This run uses the IHP SG13G2 PDK with a modified .lib file. The gates' delay, capacitance and power values were changed, so the results differ from those of the original IHP SG13G2. The other PDK files (.lef, .gds, wire RC) are unchanged.

==> config.mk <==
export PLATFORM = ihp-sg13g2
export DESIGN_NAME = logic_unit_arbiter
export DESIGN_NICKNAME = d
export VERILOG_FILES = /design/src/rtl/logic_unit_arbiter.sv
export SDC_FILE = /design/constraint.sdc
export NUM_CORES = 1
export LEC_CHECK = 0
export ABC_CLOCK_PERIOD_IN_PS = 2200
export BUFFER_PORTS_ARGS = -buffer_cell sg13g2_buf_1
export CAP_MARGIN = 20
export CORE_UTILIZATION = 55
export CTS_BUF_LIST = sg13g2_buf_8
export CTS_CLUSTER_SIZE = 5
export DETAILED_ROUTE_END_ITERATION = 8
export LIB_FILES = /design/modified/sg13g2_stdcell_typ_1p20V_25C.lib
export PLACE_DENSITY_LB_ADDON = 0.25
export REMOVE_ABC_BUFFERS = 1
export SYNTH_ARGS = -nofsm -noshare
export SYNTH_HDL_FRONTEND = slang
export SYNTH_SLANG_ARGS = --single-unit
==> constraint.sdc <==
create_clock -name clk -period 2.2 [get_ports clk]
set_clock_uncertainty 0.2 [all_clocks]
set_input_delay 0.55 -clock clk [delete_from_list [all_inputs] [get_ports clk]]
set_output_delay 0.55 -clock clk [all_outputs]
set_load 0.03 [all_outputs]
==> src/rtl/logic_unit_arbiter.sv <==
// logic_unit_arbiter: round-robin front end for the shared 5-bit logic unit.
// Four requesters post an opcode and two operands. One of them is granted,
// and its operands are latched. The result is computed in a registered stage
// and returned with the owner's ID over a valid/ready handshake.
module logic_unit_arbiter (
    input  logic        clk,
    input  logic        rst_n,
    input  logic [3:0]  req,
    input  logic [7:0]  op_i,
    input  logic [19:0] a_i,
    input  logic [19:0] b_i,
    output logic [3:0]  gnt,
    output logic        res_valid,
    input  logic        res_ready,
    output logic [4:0]  res_data,
    output logic [1:0]  res_id,
    output logic        busy
);

    typedef enum logic [1:0] {
        IDLE = 2'd0,
        EXEC = 2'd1,
        RESP = 2'd2
    } state_t;

    typedef enum logic [1:0] {
        OP_AND = 2'b00,
        OP_OR  = 2'b01,
        OP_XOR = 2'b10,
        OP_NOR = 2'b11
    } op_t;

    state_t     state;
    logic [1:0] rr_ptr;
    logic [1:0] op_q;
    logic [4:0] a_q;
    logic [4:0] b_q;
    logic [1:0] id_q;

    logic       win_found;
    logic [1:0] win_id;
    logic [1:0] sel_op;
    logic [4:0] sel_a;
    logic [4:0] sel_b;

    // The 5-bit bitwise function applied in EXEC.
    function automatic logic [4:0] logic_fn(input logic [1:0] op,
                                            input logic [4:0] a,
                                            input logic [4:0] b);
        unique case (op_t'(op))
            OP_AND:  return a & b;
            OP_OR:   return a | b;
            OP_XOR:  return a ^ b;
            default: return ~(a | b);
        endcase
    endfunction

    // Round-robin search, starting just after the last served requester and
    // ending at that requester itself.
    always_comb begin
        logic [1:0] cand;
        // NOTE: every variable assigned here gets a default first; a path that
        // skips an assignment would otherwise infer a latch.
        win_found = 1'b0;
        win_id    = 2'd0;
        cand      = 2'd0;
        for (int k = 1; k <= 4; k++) begin
            cand = rr_ptr + 2'(k);
            if (!win_found && req[cand]) begin
                win_found = 1'b1;
                win_id    = cand;
            end
        end
    end

    // Select the winner's opcode and operand slices.
    always_comb begin
        sel_op = op_i[1:0];
        sel_a  = a_i[4:0];
        sel_b  = b_i[4:0];
        unique case (win_id)
            2'd0: begin sel_op = op_i[1:0]; sel_a = a_i[4:0];   sel_b = b_i[4:0];   end
            2'd1: begin sel_op = op_i[3:2]; sel_a = a_i[9:5];   sel_b = b_i[9:5];   end
            2'd2: begin sel_op = op_i[5:4]; sel_a = a_i[14:10]; sel_b = b_i[14:10]; end
            default: begin sel_op = op_i[7:6]; sel_a = a_i[19:15]; sel_b = b_i[19:15]; end
        endcase
    end

    // Sequencer: grant and latch in IDLE, compute in EXEC, hold until accepted in RESP.
    always_ff @(posedge clk or negedge rst_n) begin
        if (!rst_n) begin
            state     <= IDLE;
            rr_ptr    <= 2'd3;
            gnt       <= 4'b0000;
            res_valid <= 1'b0;
            res_data  <= 5'b00000;
            res_id    <= 2'd0;
            op_q      <= 2'd0;
            a_q       <= 5'd0;
            b_q       <= 5'd0;
            id_q      <= 2'd0;
        end else begin
            // NOTE: non-blocking assignments keep every register update in this
            // block based on the values from before the edge.
            gnt <= 4'b0000;
            unique case (state)
                IDLE: begin
                    if (win_found) begin
                        op_q  <= sel_op;
                        a_q   <= sel_a;
                        b_q   <= sel_b;
                        id_q  <= win_id;
                        gnt   <= 4'b0001 << win_id;
                        state <= EXEC;
                    end
                end
                EXEC: begin
                    res_data  <= logic_fn(op_q, a_q, b_q);
                    res_id    <= id_q;
                    res_valid <= 1'b1;
                    state     <= RESP;
                end
                RESP: begin
                    // Priority rotates only when the result is actually taken.
                    if (res_ready) begin
                        res_valid <= 1'b0;
                        rr_ptr    <= res_id;
                        state     <= IDLE;
                    end
                end
                default: state <= IDLE;
            endcase
        end
    end

    assign busy = (state != IDLE);

endmodule

==> ihp-sg13g2_excerpts/config.mk <==
# From ihp-sg13g2/config.mk (excerpt)
# The design's config.mk overrides what is set with ?=.
export DONT_USE_CELLS += \
sg13g2_lgcp_1 \
sg13g2_sighold \
sg13g2_slgcp_1 \
sg13g2_dfrbp_2
export IO_PLACER_V ?= Metal2
export IO_PLACER_H ?= Metal3
export CORE_MARGIN ?= 17.5
export PLACE_DENSITY ?= 0.65
export MIN_ROUTING_LAYER    ?= Metal2
export MAX_ROUTING_LAYER    ?= Metal5
==> ihp-sg13g2_excerpts/tech.lef <==
# From ihp-sg13g2/lef/sg13g2_tech.lef (excerpt)
LAYER Metal2
  TYPE ROUTING ;
  DIRECTION VERTICAL ;
  PITCH 0.48 ;
  WIDTH 0.20 ;
END Metal2
LAYER Metal3
  TYPE ROUTING ;
  DIRECTION HORIZONTAL ;
  PITCH 0.42 ;
  WIDTH 0.20 ;
END Metal3
LAYER Metal4
  TYPE ROUTING ;
  DIRECTION VERTICAL ;
  PITCH 0.48 ;
  WIDTH 0.20 ;
END Metal4
LAYER Metal5
  TYPE ROUTING ;
  DIRECTION HORIZONTAL ;
  PITCH 0.42 ;
  WIDTH 0.20 ;
END Metal5
# From ihp-sg13g2/lef/sg13g2_stdcell.lef (excerpt)
SITE CoreSite
  CLASS CORE ;
  SIZE 0.48 BY 3.78 ;
END CoreSite
==> ihp-sg13g2_excerpts/setRC.tcl <==
# From ihp-sg13g2/setRC.tcl (excerpt)
# kohm/um and pF/um, for estimates until the routed wires are extracted.
set_layer_rc -layer Metal2 -resistance 2.53519E-03 -capacitance 1.69121E-04
set_layer_rc -layer Metal3 -resistance 1.54329E-03 -capacitance 1.82832E-04
set_layer_rc -layer Metal4 -resistance 6.31424E-04 -capacitance 1.66454E-04
set_layer_rc -layer Metal5 -resistance 6.84051E-04 -capacitance 8.57431E-05
set_wire_rc -signal -resistance 2.07259E-03 -capacitance 1.73072E-04
set_wire_rc -clock -resistance 2.48603E-03 -capacitance 1.44812E-04
==> ihp-sg13g2_excerpts/modified/cells.lib <==
/* modified .lib: these are not the original PDK's values */
/* An excerpt, not the whole library; the values are the modified ones that the flow read. It holds,
   for a selection of cell families, the type with the most total area after synthesis. It also
   covers part of the worst setup path after synthesis. Delay tables are given for some arcs of that
   path, cut to the rows and columns near its slews and loads. Where several tables fit an arc's
   edges, the slowest sets its delay; tables that set no delay on this path are left out. The other
   tables are samples, cut to their first index points. Everything else is left out. */
/* /design/modified/sg13g2_stdcell_typ_1p20V_25C.lib (modified) */
library (sg13g2_stdcell_typ_1p20V_25C) {
  delay_model : table_lookup;
  capacitive_load_unit (1,pf);
  leakage_power_unit : "1pW";
  time_unit : "1ns";
  voltage_unit : "1V";
  nom_voltage : 1.2;
  power_lut_template (POWER_7x7ds1) {
    variable_1 : input_transition_time;
    variable_2 : total_output_net_capacitance;
  }
  lu_table_template (TIMING_DELAY_7x7ds1) {
    variable_1 : input_net_transition;
    variable_2 : total_output_net_capacitance;
  }
  power_lut_template (passive_POWER_7x1ds1) {
    variable_1 : input_transition_time;
  }
  cell (sg13g2_a21o_1) {
    area : 12.7008;
    pin (X) {
      direction : "output";
      function : "((A1*A2)+B1)";
      max_capacitance : 0.3;
      timing () {
        related_pin : "A1";
        timing_sense : positive_unate;
        timing_type : combinational;
        when : "!B1";
        cell_fall (TIMING_DELAY_7x7ds1) {
          index_1 ("0.0186, 0.0966");
          index_2 ("0.001, 0.0234");
          values ( \
            "0.0947922, 0.16034", \
            "0.125571, 0.191817" \
          );
        }
      }
    }
    pin (A1) {
      direction : "input";
      capacitance : 0.00222842;
      rise_capacitance : 0.00222218;
      fall_capacitance : 0.00223466;
    }
    pin (A2) {
      direction : "input";
      capacitance : 0.00230202;
      rise_capacitance : 0.00233814;
      fall_capacitance : 0.00226589;
    }
    pin (B1) {
      direction : "input";
      capacitance : 0.00215794;
      rise_capacitance : 0.00221069;
      fall_capacitance : 0.00210519;
    }
  }
  cell (sg13g2_a21oi_1) {
    area : 9.072;
    cell_leakage_power : 60.6728;
    pin (Y) {
      direction : "output";
      function : "!((A1*A2)+B1)";
      max_capacitance : 0.3;
    }
    pin (A1) {
      direction : "input";
      capacitance : 0.00247141;
      rise_capacitance : 0.00244845;
      fall_capacitance : 0.00249437;
    }
    pin (A2) {
      direction : "input";
      capacitance : 0.00250058;
      rise_capacitance : 0.00253857;
      fall_capacitance : 0.00246259;
    }
    pin (B1) {
      direction : "input";
      capacitance : 0.0023602;
      rise_capacitance : 0.00241802;
      fall_capacitance : 0.00230239;
    }
  }
  cell (sg13g2_and2_1) {
    area : 9.072;
    cell_leakage_power : 89.4465;
    pin (X) {
      direction : "output";
      function : "(A*B)";
      max_capacitance : 0.3;
      timing () {
        related_pin : "A";
        timing_sense : positive_unate;
        timing_type : combinational;
        cell_rise (TIMING_DELAY_7x7ds1) {
          index_1 ("0.0186, 0.0966");
          index_2 ("0.001, 0.0234");
          values ( \
            "0.0895016, 0.182361", \
            "0.132958, 0.227131" \
          );
        }
      }
    }
    pin (A) {
      direction : "input";
      capacitance : 0.00200862;
      rise_capacitance : 0.00201005;
      fall_capacitance : 0.00200718;
    }
    pin (B) {
      direction : "input";
      capacitance : 0.00200353;
      rise_capacitance : 0.00204571;
      fall_capacitance : 0.00196136;
    }
  }
  cell (sg13g2_buf_8) {
    area : 23.5872;
    cell_leakage_power : 533.371;
    pin (X) {
      direction : "output";
      function : "A";
      max_capacitance : 2.4;
      timing () {
        related_pin : "A";
        timing_sense : positive_unate;
        timing_type : combinational;
        cell_rise (TIMING_DELAY_7x7ds1) {
          index_1 ("0.0186, 0.0966, 0.174, 0.3294");
          index_2 ("0.001, 0.1872");
          values ( \
            "0.0625748, 0.144156", \
            "0.10492, 0.187818", \
            "0.132469, 0.217567", \
            "0.172305, 0.262401" \
          );
        }
      }
    }
    pin (A) {
      direction : "input";
      capacitance : 0.00959367;
      rise_capacitance : 0.00975391;
      fall_capacitance : 0.00943345;
    }
  }
  cell (sg13g2_dfrbpq_1) {
    area : 48.9888;
    cell_leakage_power : 433.939;
    pin (Q) {
      direction : "output";
      function : "IQ";
      max_capacitance : 0.3;
      timing () {
        related_pin : "CLK";
        timing_sense : non_unate;
        timing_type : rising_edge;
        cell_rise (TIMING_DELAY_7x7ds1) {
          index_1 ("0.0186, 0.0966, 0.174");
          index_2 ("0.001, 0.0234");
          values ( \
            "0.162564, 0.230418", \
            "0.201638, 0.27009", \
            "0.228334, 0.29666" \
          );
        }
      }
    }
    pin (CLK) {
      direction : "input";
      capacitance : 0.00240962;
      rise_capacitance : 0.00258333;
      fall_capacitance : 0.00220696;
      internal_power () {
        rise_power (passive_POWER_7x1ds1) {
          index_1 ("0.0186, 0.0966, 0.174");
          values ( \
            "0.00762229, 0.00735574, 0.00737396" \
          );
        }
      }
    }
    pin (D) {
      direction : "input";
      capacitance : 0.00123507;
      rise_capacitance : 0.00122629;
      fall_capacitance : 0.00124386;
    }
    pin (RESET_B) {
      direction : "input";
      capacitance : 0.00442539;
      rise_capacitance : 0.00443403;
      fall_capacitance : 0.00441819;
    }
    ff (IQ,IQN) {
      clear : "RESET_B'";
      clocked_on : "CLK";
      next_state : "D";
    }
  }
  cell (sg13g2_inv_1) {
    area : 5.4432;
    cell_leakage_power : 40.9521;
    pin (Y) {
      direction : "output";
      function : "!(A)";
      max_capacitance : 0.3;
      timing () {
        related_pin : "A";
        timing_sense : negative_unate;
        timing_type : combinational;
        cell_rise (TIMING_DELAY_7x7ds1) {
          index_1 ("0.0186, 0.0966");
          index_2 ("0.001, 0.0234");
          values ( \
            "0.0289962, 0.119705", \
            "0.0561651, 0.179604" \
          );
        }
      }
    }
    pin (A) {
      direction : "input";
      capacitance : 0.00324022;
      rise_capacitance : 0.0032987;
      fall_capacitance : 0.00318175;
    }
  }
  cell (sg13g2_mux2_1) {
    area : 18.144;
    pin (X) {
      direction : "output";
      function : "(!S*A0)+(S*A1)";
      max_capacitance : 0.3;
      timing () {
        related_pin : "S";
        timing_sense : negative_unate;
        timing_type : combinational;
        when : "(A0 * !A1)";
        cell_fall (TIMING_DELAY_7x7ds1) {
          index_1 ("0.0186, 0.0966");
          index_2 ("0.001, 0.0234, 0.039");
          values ( \
            "0.196822, 0.290651, 0.341952", \
            "0.244229, 0.337956, 0.389429" \
          );
        }
      }
    }
    pin (A0) {
      direction : "input";
      capacitance : 0.00222444;
      rise_capacitance : 0.00225841;
      fall_capacitance : 0.00219046;
    }
    pin (A1) {
      direction : "input";
      capacitance : 0.00230769;
      rise_capacitance : 0.00234152;
      fall_capacitance : 0.00227386;
    }
    pin (S) {
      direction : "input";
      capacitance : 0.00404025;
      rise_capacitance : 0.00407727;
      fall_capacitance : 0.00400322;
    }
  }
  cell (sg13g2_mux2_2) {
    area : 19.9584;
    cell_leakage_power : 213.411;
    pin (X) {
      direction : "output";
      function : "(!S*A0)+(S*A1)";
      max_capacitance : 0.6;
      internal_power () {
        related_pin : "S";
        rise_power (POWER_7x7ds1) {
          index_1 ("0.0186, 0.0966");
          index_2 ("0.001, 0.0468");
          values ( \
            "0.0137307, 0.0145555", \
            "0.0136958, 0.0144623" \
          );
        }
      }
    }
    pin (A0) {
      direction : "input";
      capacitance : 0.00221766;
      rise_capacitance : 0.00224924;
      fall_capacitance : 0.00218608;
    }
    pin (A1) {
      direction : "input";
      capacitance : 0.00230022;
      rise_capacitance : 0.0023319;
      fall_capacitance : 0.00226853;
    }
    pin (S) {
      direction : "input";
      capacitance : 0.00403374;
      rise_capacitance : 0.00407088;
      fall_capacitance : 0.0039966;
    }
  }
  cell (sg13g2_nand2_1) {
    area : 7.2576;
    cell_leakage_power : 80.4331;
    pin (Y) {
      direction : "output";
      function : "!(A*B)";
      max_capacitance : 0.3;
    }
    pin (A) {
      direction : "input";
      capacitance : 0.00291479;
      rise_capacitance : 0.00295692;
      fall_capacitance : 0.00287266;
    }
    pin (B) {
      direction : "input";
      capacitance : 0.0030079;
      rise_capacitance : 0.00312699;
      fall_capacitance : 0.0028888;
    }
  }
  cell (sg13g2_nand2b_1) {
    area : 9.072;
    pin (Y) {
      direction : "output";
      function : "!(!A_N*B)";
      max_capacitance : 0.3;
      timing () {
        related_pin : "A_N";
        timing_sense : positive_unate;
        timing_type : combinational;
        cell_rise (TIMING_DELAY_7x7ds1) {
          index_1 ("0.0186, 0.0966, 0.174");
          index_2 ("0.001, 0.0234, 0.039");
          values ( \
            "0.0599034, 0.135197, 0.185247", \
            "0.0982573, 0.174208, 0.224472", \
            "0.122446, 0.199091, 0.249276" \
          );
        }
      }
    }
    pin (A_N) {
      direction : "input";
      capacitance : 0.0022646;
      rise_capacitance : 0.00229482;
      fall_capacitance : 0.00223438;
    }
    pin (B) {
      direction : "input";
      capacitance : 0.00305562;
      rise_capacitance : 0.00317515;
      fall_capacitance : 0.00293611;
    }
  }
  cell (sg13g2_nor2b_1) {
    area : 9.072;
    cell_leakage_power : 104.206;
    pin (Y) {
      direction : "output";
      function : "!(A+!B_N)";
      max_capacitance : 0.3;
    }
    pin (A) {
      direction : "input";
      capacitance : 0.00330353;
      rise_capacitance : 0.00338704;
      fall_capacitance : 0.00322003;
    }
    pin (B_N) {
      direction : "input";
      capacitance : 0.0025605;
      rise_capacitance : 0.00259463;
      fall_capacitance : 0.00252639;
    }
  }
  cell (sg13g2_nor3_2) {
    area : 16.3296;
    pin (Y) {
      direction : "output";
      function : "!(A+B+C)";
      max_capacitance : 0.6;
      timing () {
        related_pin : "A";
        timing_sense : negative_unate;
        timing_type : combinational;
        cell_rise (TIMING_DELAY_7x7ds1) {
          index_1 ("0.0186, 0.0966, 0.174");
          index_2 ("0.001, 0.0468");
          values ( \
            "0.0858791, 0.337651", \
            "0.116715, 0.371301", \
            "0.135023, 0.398038" \
          );
        }
      }
    }
    pin (A) {
      direction : "input";
      capacitance : 0.00650845;
      rise_capacitance : 0.00643412;
      fall_capacitance : 0.00658278;
    }
    pin (B) {
      direction : "input";
      capacitance : 0.00649953;
      rise_capacitance : 0.00649767;
      fall_capacitance : 0.00650139;
    }
    pin (C) {
      direction : "input";
      capacitance : 0.00629619;
      rise_capacitance : 0.00648976;
      fall_capacitance : 0.00610261;
    }
  }
  cell (sg13g2_o21ai_1) {
    area : 9.072;
    cell_leakage_power : 120.308;
    pin (Y) {
      direction : "output";
      function : "!((A1+A2)*B1)";
      max_capacitance : 0.3;
      timing () {
        related_pin : "A1";
        timing_sense : negative_unate;
        timing_type : combinational;
        cell_rise (TIMING_DELAY_7x7ds1) {
          index_1 ("0.0186, 0.0966");
          index_2 ("0.001, 0.0234");
          values ( \
            "0.0561469, 0.187847", \
            "0.0800926, 0.215067" \
          );
        }
      }
      internal_power () {
        related_pin : "B1";
        rise_power (POWER_7x7ds1) {
          index_1 ("0.0186, 0.0966, 0.174");
          index_2 ("0.001, 0.0234");
          values ( \
            "0.00122556, 0.00159721", \
            "0.00111457, 0.0014264", \
            "0.00122187, 0.00132172" \
          );
        }
      }
    }
    pin (A1) {
      direction : "input";
      capacitance : 0.0030344;
      rise_capacitance : 0.00311776;
      fall_capacitance : 0.00295103;
    }
    pin (A2) {
      direction : "input";
      capacitance : 0.00300654;
      rise_capacitance : 0.00317479;
      fall_capacitance : 0.00283829;
    }
    pin (B1) {
      direction : "input";
      capacitance : 0.00288867;
      rise_capacitance : 0.00296966;
      fall_capacitance : 0.00280768;
    }
  }
  cell (sg13g2_or2_1) {
    area : 9.072;
    cell_leakage_power : 85.0223;
    pin (X) {
      direction : "output";
      function : "(A+B)";
      max_capacitance : 0.3;
      timing () {
        related_pin : "A";
        timing_sense : positive_unate;
        timing_type : combinational;
        cell_rise (TIMING_DELAY_7x7ds1) {
          index_1 ("0.0186, 0.0966");
          index_2 ("0.001, 0.0234, 0.039");
          values ( \
            "0.0721494, 0.156596, 0.212191", \
            "0.119719, 0.204836, 0.260498" \
          );
        }
      }
    }
    pin (A) {
      direction : "input";
      capacitance : 0.00212313;
      rise_capacitance : 0.002115;
      fall_capacitance : 0.00213124;
    }
    pin (B) {
      direction : "input";
      capacitance : 0.00197552;
      rise_capacitance : 0.00202011;
      fall_capacitance : 0.00193093;
    }
  }
  cell (sg13g2_xor2_1) {
    area : 14.5152;
    cell_leakage_power : 105.346;
    pin (X) {
      direction : "output";
      function : "(A^B)";
      max_capacitance : 0.3;
      timing () {
        related_pin : "A";
        timing_sense : non_unate;
        timing_type : combinational;
        cell_rise (TIMING_DELAY_7x7ds1) {
          index_1 ("0.0186, 0.0966, 0.174");
          index_2 ("0.001, 0.0234");
          values ( \
            "0.0587262, 0.190667", \
            "0.0873396, 0.223767", \
            "0.10485, 0.25163" \
          );
        }
      }
    }
    pin (A) {
      direction : "input";
      capacitance : 0.00430895;
      rise_capacitance : 0.00436024;
      fall_capacitance : 0.00425766;
    }
    pin (B) {
      direction : "input";
      capacitance : 0.00385171;
      rise_capacitance : 0.00391258;
      fall_capacitance : 0.00379084;
    }
  }
}
The following results are with the modified .lib, not the original.
After elaboration in Yosys (flattened, before gate mapping) --
Index checks and enable logic that the tools add are counted.
Storage, ports and cells: flip-flop bits (word level) 30, latch bits 0, bits in writable memories 0, bits in read-only memories 0, input port bits 55, word-level logic and storage cells 72, memories kept 0
Cells by class: add/sub/neg operators 3, multiply operators 0, div/mod/pow operators 0, magnitude comparators 4, equal/unequal tests 8, shift operators 1, muxes and demuxes 27, bitwise operators 4, reductions and logical operators 15
Operator list (number):
- $pmux 5 s3 | 3
- $lt 2x3->1 const B | 4
- $mux 2 | 6
- $pmux 2 s3 | 2
- $mux 1 | 9
- $bmux 1 s2 | 4
- $mux 4 | 2
- $reduce_and 2->1 | 4
- $eq 2x1->1 const B | 3
- $eq 2x2->1 const B | 3
- $logic_not 2->1 | 3
- $and 5x5->5 | 1
- $not 5->5 | 1
- $or 5x5->5 | 1
- $xor 5x5->5 | 1
- $add 2x2->2 const B | 2
- $ne 2x2->1 const B | 2
- $reduce_bool 2->1 | 2
- $shl 1x2->4 const A | 1
- $logic_and 1x1->1 | 3
- $logic_not 1->1 | 3
- $add 2x1->2 const B | 1
- $pmux 1 s2 | 1

Longest topological paths before layout --
depth after elaboration 16, mapped depth 9, gate-level depth less buffers 6

Worst setup path before layout --
No wires, ideal clock.
path type in2reg, from input port req[2], to register a_q[2], setup time 0.124 ns, arrival 1.457 ns, required time 1.876 ns, setup slack 0.419 ns, stages 7, buffers on the path 2, path through buf_8 > nand2b_1 > a21oi_2 > nor3_2 > buf_8 > mux2_1 > a21o_1
On the way: longest elaborated chain between the ends 14
RTL lines:
- start, declared | RTL line 8 | input logic [3:0] req,
- $bmux 1 s2 | RTL line 69 | if (!win_found && req[cand]) begin
- $mux 1 (implied by the code) | RTL line 69
- $mux 1 | RTL line 69
- $logic_not 1->1 | RTL line 69
- $logic_and 1x1->1 | RTL line 69
- $mux 1 | RTL line 69
- $logic_not 1->1 | RTL line 69
- $logic_and 1x1->1 | RTL line 69
- $mux 1 | RTL line 69
- $logic_not 1->1 | RTL line 69
- $logic_and 1x1->1 | RTL line 69
- $mux 2 | RTL line 69
- $eq 2x2->1, or another cell as far along | RTL line 81 | unique case (win_id)
- $pmux 5 s3 | RTL line 81
- end signal, assigned | RTL line 110 | a_q <= sel_a;
- end, declared | RTL line 36 | logic [4:0] a_q;
Several ways; a longest one is shown, not always the timed one. The select of a mux whose other input is x is not followed. A chain may end at the register's enable or synchronous reset.

Worst setup path in the final report --
from input port req[2], to register op_q[1]
On the way: longest elaborated chain between the ends 14
RTL lines:
- $bmux 1 s2 | RTL line 69
- $mux 1 (implied by the code) | RTL line 69
- $mux 1 | RTL line 69
- $logic_not 1->1 | RTL line 69
- $logic_and 1x1->1 | RTL line 69
- $mux 1 | RTL line 69
- $logic_not 1->1 | RTL line 69
- $logic_and 1x1->1 | RTL line 69
- $mux 1 | RTL line 69
- $logic_not 1->1 | RTL line 69
- $logic_and 1x1->1 | RTL line 69
- $mux 2 | RTL line 69
- $eq 2x2->1, or another cell as far along | RTL line 81
- $pmux 2 s3 | RTL line 81
- end signal, assigned | RTL line 109 | op_q <= sel_op;
- end, declared | RTL line 35 | logic [1:0] op_q;
Several ways; a longest one is shown, not always the timed one. The select of a mux whose other input is x is not followed.

Cells and area after synthesis, for the excerpt's cell types --
Instances and area:
- dfrbpq_1 | number 30, total area 1469.7 um^2
- o21ai_1 | number 50, total area 453.6 um^2
- mux2_2 | number 9, total area 179.6 um^2
- a21oi_1 | number 18, total area 163.3 um^2
- inv_1 | number 30, total area 163.3 um^2
- nand2_1 | number 20, total area 145.2 um^2
- nor2b_1 | number 13, total area 117.9 um^2
- a21o_1 | number 8, total area 101.6 um^2
- mux2_1 | number 5, total area 90.7 um^2
- nand2b_1 | number 9, total area 81.6 um^2
- xor2_1 | number 5, total area 72.6 um^2
- buf_8 | number 3, total area 70.8 um^2
- and2_1 | number 6, total area 54.4 um^2
- nor3_2 | number 2, total area 32.7 um^2
- or2_1 | number 3, total area 27.2 um^2
- other types (13) | number 60, total area 571.5 um^2
- total | number 271, total area 3795.7 um^2

Worst setup path after synthesis, arc by arc --
No wires, ideal clock.
Launch: path type in2reg, arrival at the input port 0.5500 ns
Arcs:
- buf_8 | pins A->X, edge in and out rise->rise, input transition 0.0000 ns, fanout 10, load capacitance 0.0323 pF, cell delay 0.0661 ns, output arrival 0.6161 ns
- nand2b_1 | pins A_N->Y, edge in and out rise->rise, input transition 0.0321 ns, fanout 1, load capacitance 0.0051 pF, cell delay 0.0802 ns, output arrival 0.6964 ns
- a21oi_2 | pins A2->Y, edge in and out rise->fall, input transition 0.0386 ns, fanout 1, load capacitance 0.0066 pF, cell delay 0.0618 ns, output arrival 0.7582 ns
- nor3_2 | pins A->Y, edge in and out fall->rise, input transition 0.0472 ns, fanout 4, load capacitance 0.0220 pF, cell delay 0.2129 ns, output arrival 0.9711 ns
- buf_8 | pins A->X, edge in and out rise->rise, input transition 0.2134 ns, fanout 10, load capacitance 0.0398 pF, cell delay 0.1606 ns, output arrival 1.1317 ns
- mux2_1 | pins S->X, edge in and out rise->fall, input transition 0.0465 ns, fanout 1, load capacitance 0.0022 pF, cell delay 0.2190 ns, output arrival 1.3506 ns
- a21o_1 | pins A1->X, edge in and out fall->fall, input transition 0.0463 ns, fanout 1, load capacitance 0.0012 pF, cell delay 0.1064 ns, output arrival 1.4571 ns
End of the path: arrival 1.4571 ns, required time 1.8762 ns, setup slack 0.4191 ns

The following results are with the modified .lib, not the original.
==> metrics.cfg <==
[logic_synthesis]
synth_cell_types = 28
ys_ff_latch = 30
ys_warn_count = 1
synthTopCellsByArea = dfrbpq_1, o21ai_1, mux2_2
synth_cells = 271
netlist_area_sq_mm = 0.00380
seq_area_frac_synth_pct = 38.7
syn_avg_cell_area_sq_um = 14.0
yosys.area.top_type_share_pct = 38.7
yosys.area.top_type = dfrbpq_1

[sta]
fin_crit_ns = 1.81
hold-worst-slack_ns = 0.0944
slew_headroom_pct = 85.2
tightest_slew_ns = 0.371
post-route-period-util_pct = 82.5
rsz0062_at_grt = no
slew_viol_final = 0
setup-violations-final = 0
fmax_ghz = 0.551
fin_tns_setup_ns = 0
hold_viol = 0
setup_ws_ns = 0.386
drv_fanout = 0

[cts]
cts_sinks = 30
cts_resized = 0
cts_root_buf = buf_8
numCtsBuffers = 9
cts_hold_buf = 0
clkTransAtPathRegs_ns = 0.03
cts_max_level = 3
cts_setup_buffers = 0
cts_tree = built
insertion_delay_ns = 0.20
cts_buffer_depth = 2

[grt]
antenna_found_initial = 0
grt.overflow.total = 0
first_global_vias = 2187
grt_use_total_pct = 8.50
grt_max_degree = 9
grt_pass1_wl_um = 13400

[critical_path]
cp-start-kind = input pin
critPathKind = in2reg
reg2reg_from = rr_ptr[0]
worstRegToRegCells = 7
rr_endpoint = a_q[0]
arrival_ns = 1.69
crit_path_end_kind = flip-flop
crit_required_ns = 2.08
rrSetupSlack_ns = 0.57
crit_fanout = 7

[floorplanning]
initial_core_util_pct = 57.9
fp-row-count = 21
num_io_pins = 68
core_sq_mm = 0.00655
die_w_um = 118
taps = 0
die_y_um = 118
dieArea_sq_mm = 0.0139

[placed_design]
port_buffers = 67
dp_hpwl_um = 6640
gp_congestion = 0.548
placedInstanceArea_sq_mm = 0.00430
dp_slack_ns = 0.198

[flow_run]
drv_cap = 0

[power]
peakVddDrop_mv = 2.80
p_leak_nw = 127
power_density_mw_per_mm2 = 509

[min_path]
min_from = id_q[1]
hold_end = id_q[1]
hp-class = reg2reg
hold_depth = 2

[route]
drt_iter0_drc = 133
first_pass_iters = 4
wl_per_cell_um = 22.9
drt.antenna.violating_nets = 0
via_per_inst = 5.86
route.detailed.drc = 0
wl_um = 8220
vias = 2105

[layout]
area_delta_synth_final_pct = 19.1
antennaDiodeCount = 0
final_area_sq_mm = 0.00452
layout-drive-gt1-share_pct = 7.80
fillers = 346
layout_commonest_cell = buf_1
final_nets = 414
mostFrequentLayoutCells = buf_1, o21ai_1, inv_1

[status]
outcome = finished, final reports clean

## final cells by class
cell class	count	area [sq um]	area share (%)
sequential	30	1470	32.5
clock inverter	2	10.9	0.241
multi-input combinational	195	1980	43.7
timing repair buffer	92	677	15.0
inverter	31	174	3.85
clock buffer	9	212	4.70
## metrics by stage
| stage | cells | utilization, % | power [mW] |
|---|---|---|---|
| finish | 359 | 69.0 | 2.30 |
| global route | 359 | 69.0 | 2.48 |
| floorplan | 256 | - | 1.54 |
| global placement | 348 | 65.6 | 1.82 |
| CTS | 359 | 69.0 | 2.30 |
| detailed placement | 348 | 65.6 | 1.86 |
## worst max-delay path, cell delays in order
cell     delay [ns]
buf_1          0.09
buf_1          0.19
or2_2          0.17
nand3_1        0.33
nand3_1        0.15
a21oi_1        0.09
a21o_1         0.12
## synth_stat cells
library cell / n
and2_1: 6
nor3_1: 9
a21oi_1: 18
xor2_1: 5
buf_4: 2
or2_2: 1
nor2_2: 2
nor3_2: 2
or2_1: 3
inv_4: 1
a21o_1: 8
nand3b_1: 1
buf_2: 1
dfrbpq_1: 30
or3_2: 1
nand3_1: 10
nor2_1: 15
mux2_2: 9
nor2b_1: 13
nand2_1: 20
buf_1: 9
o21ai_1: 50
inv_1: 30
buf_8: 3
a21oi_2: 1
nand2b_1: 9
a221oi_1: 7
mux2_1: 5
## routing by layer
layer   up-vias  global-route usage (%)  wire length (um)
Metal5        -                       0                 0
Metal2      922                    22.5              4490
Metal3       70                    12.2              3370
Metal4        0                   0.752               356
Metal1     1113                       -                 -
## power by group
group	switching (mW)	internal, mW
Combinational	0.625	0.371
Sequential	0.122	0.748
Clock	0.160	0.276
## registers in the layout, summed over array words and instances, names as in the netlist
signal	count
a_q	5
b_q	5
res_data	5
gnt	4
id_q	2
op_q	2
res_id	2
rr_ptr	2
state	2
res_valid	1
## worst max path at each step
| stage | startpoint | to | slack [ns] | cells past startpoint |
|---|---|---|---|---|
| finish | req[2] | op_q[1] | 0.39 | 7 |
| CTS | req[2] | a_q[0] | 0.40 | 7 |
| floorplan | req[3] | a_q[0] | 0.29 | 5 |
| global route | req[2] | op_q[1] | 0.28 | 7 |
| global placement | req[0] | a_q[0] | 0.23 | 7 |
| detailed placement | req[2] | a_q[0] | 0.20 | 7 |
## cells by family (layout without fill, tap and decap cells)
family,count (synthesis),after routing,synth area share [%]
XOR/XNOR,5,5,1.91
buffers and inverters,46,134,9.18
multiplexers,14,14,7.12
flip-flops,30,30,38.7
AND/OR/NAND/NOR,92,92,21.1
AO/OA/AOI/OAI,84,84,22.0
Power figures use the tool's default switching activity.
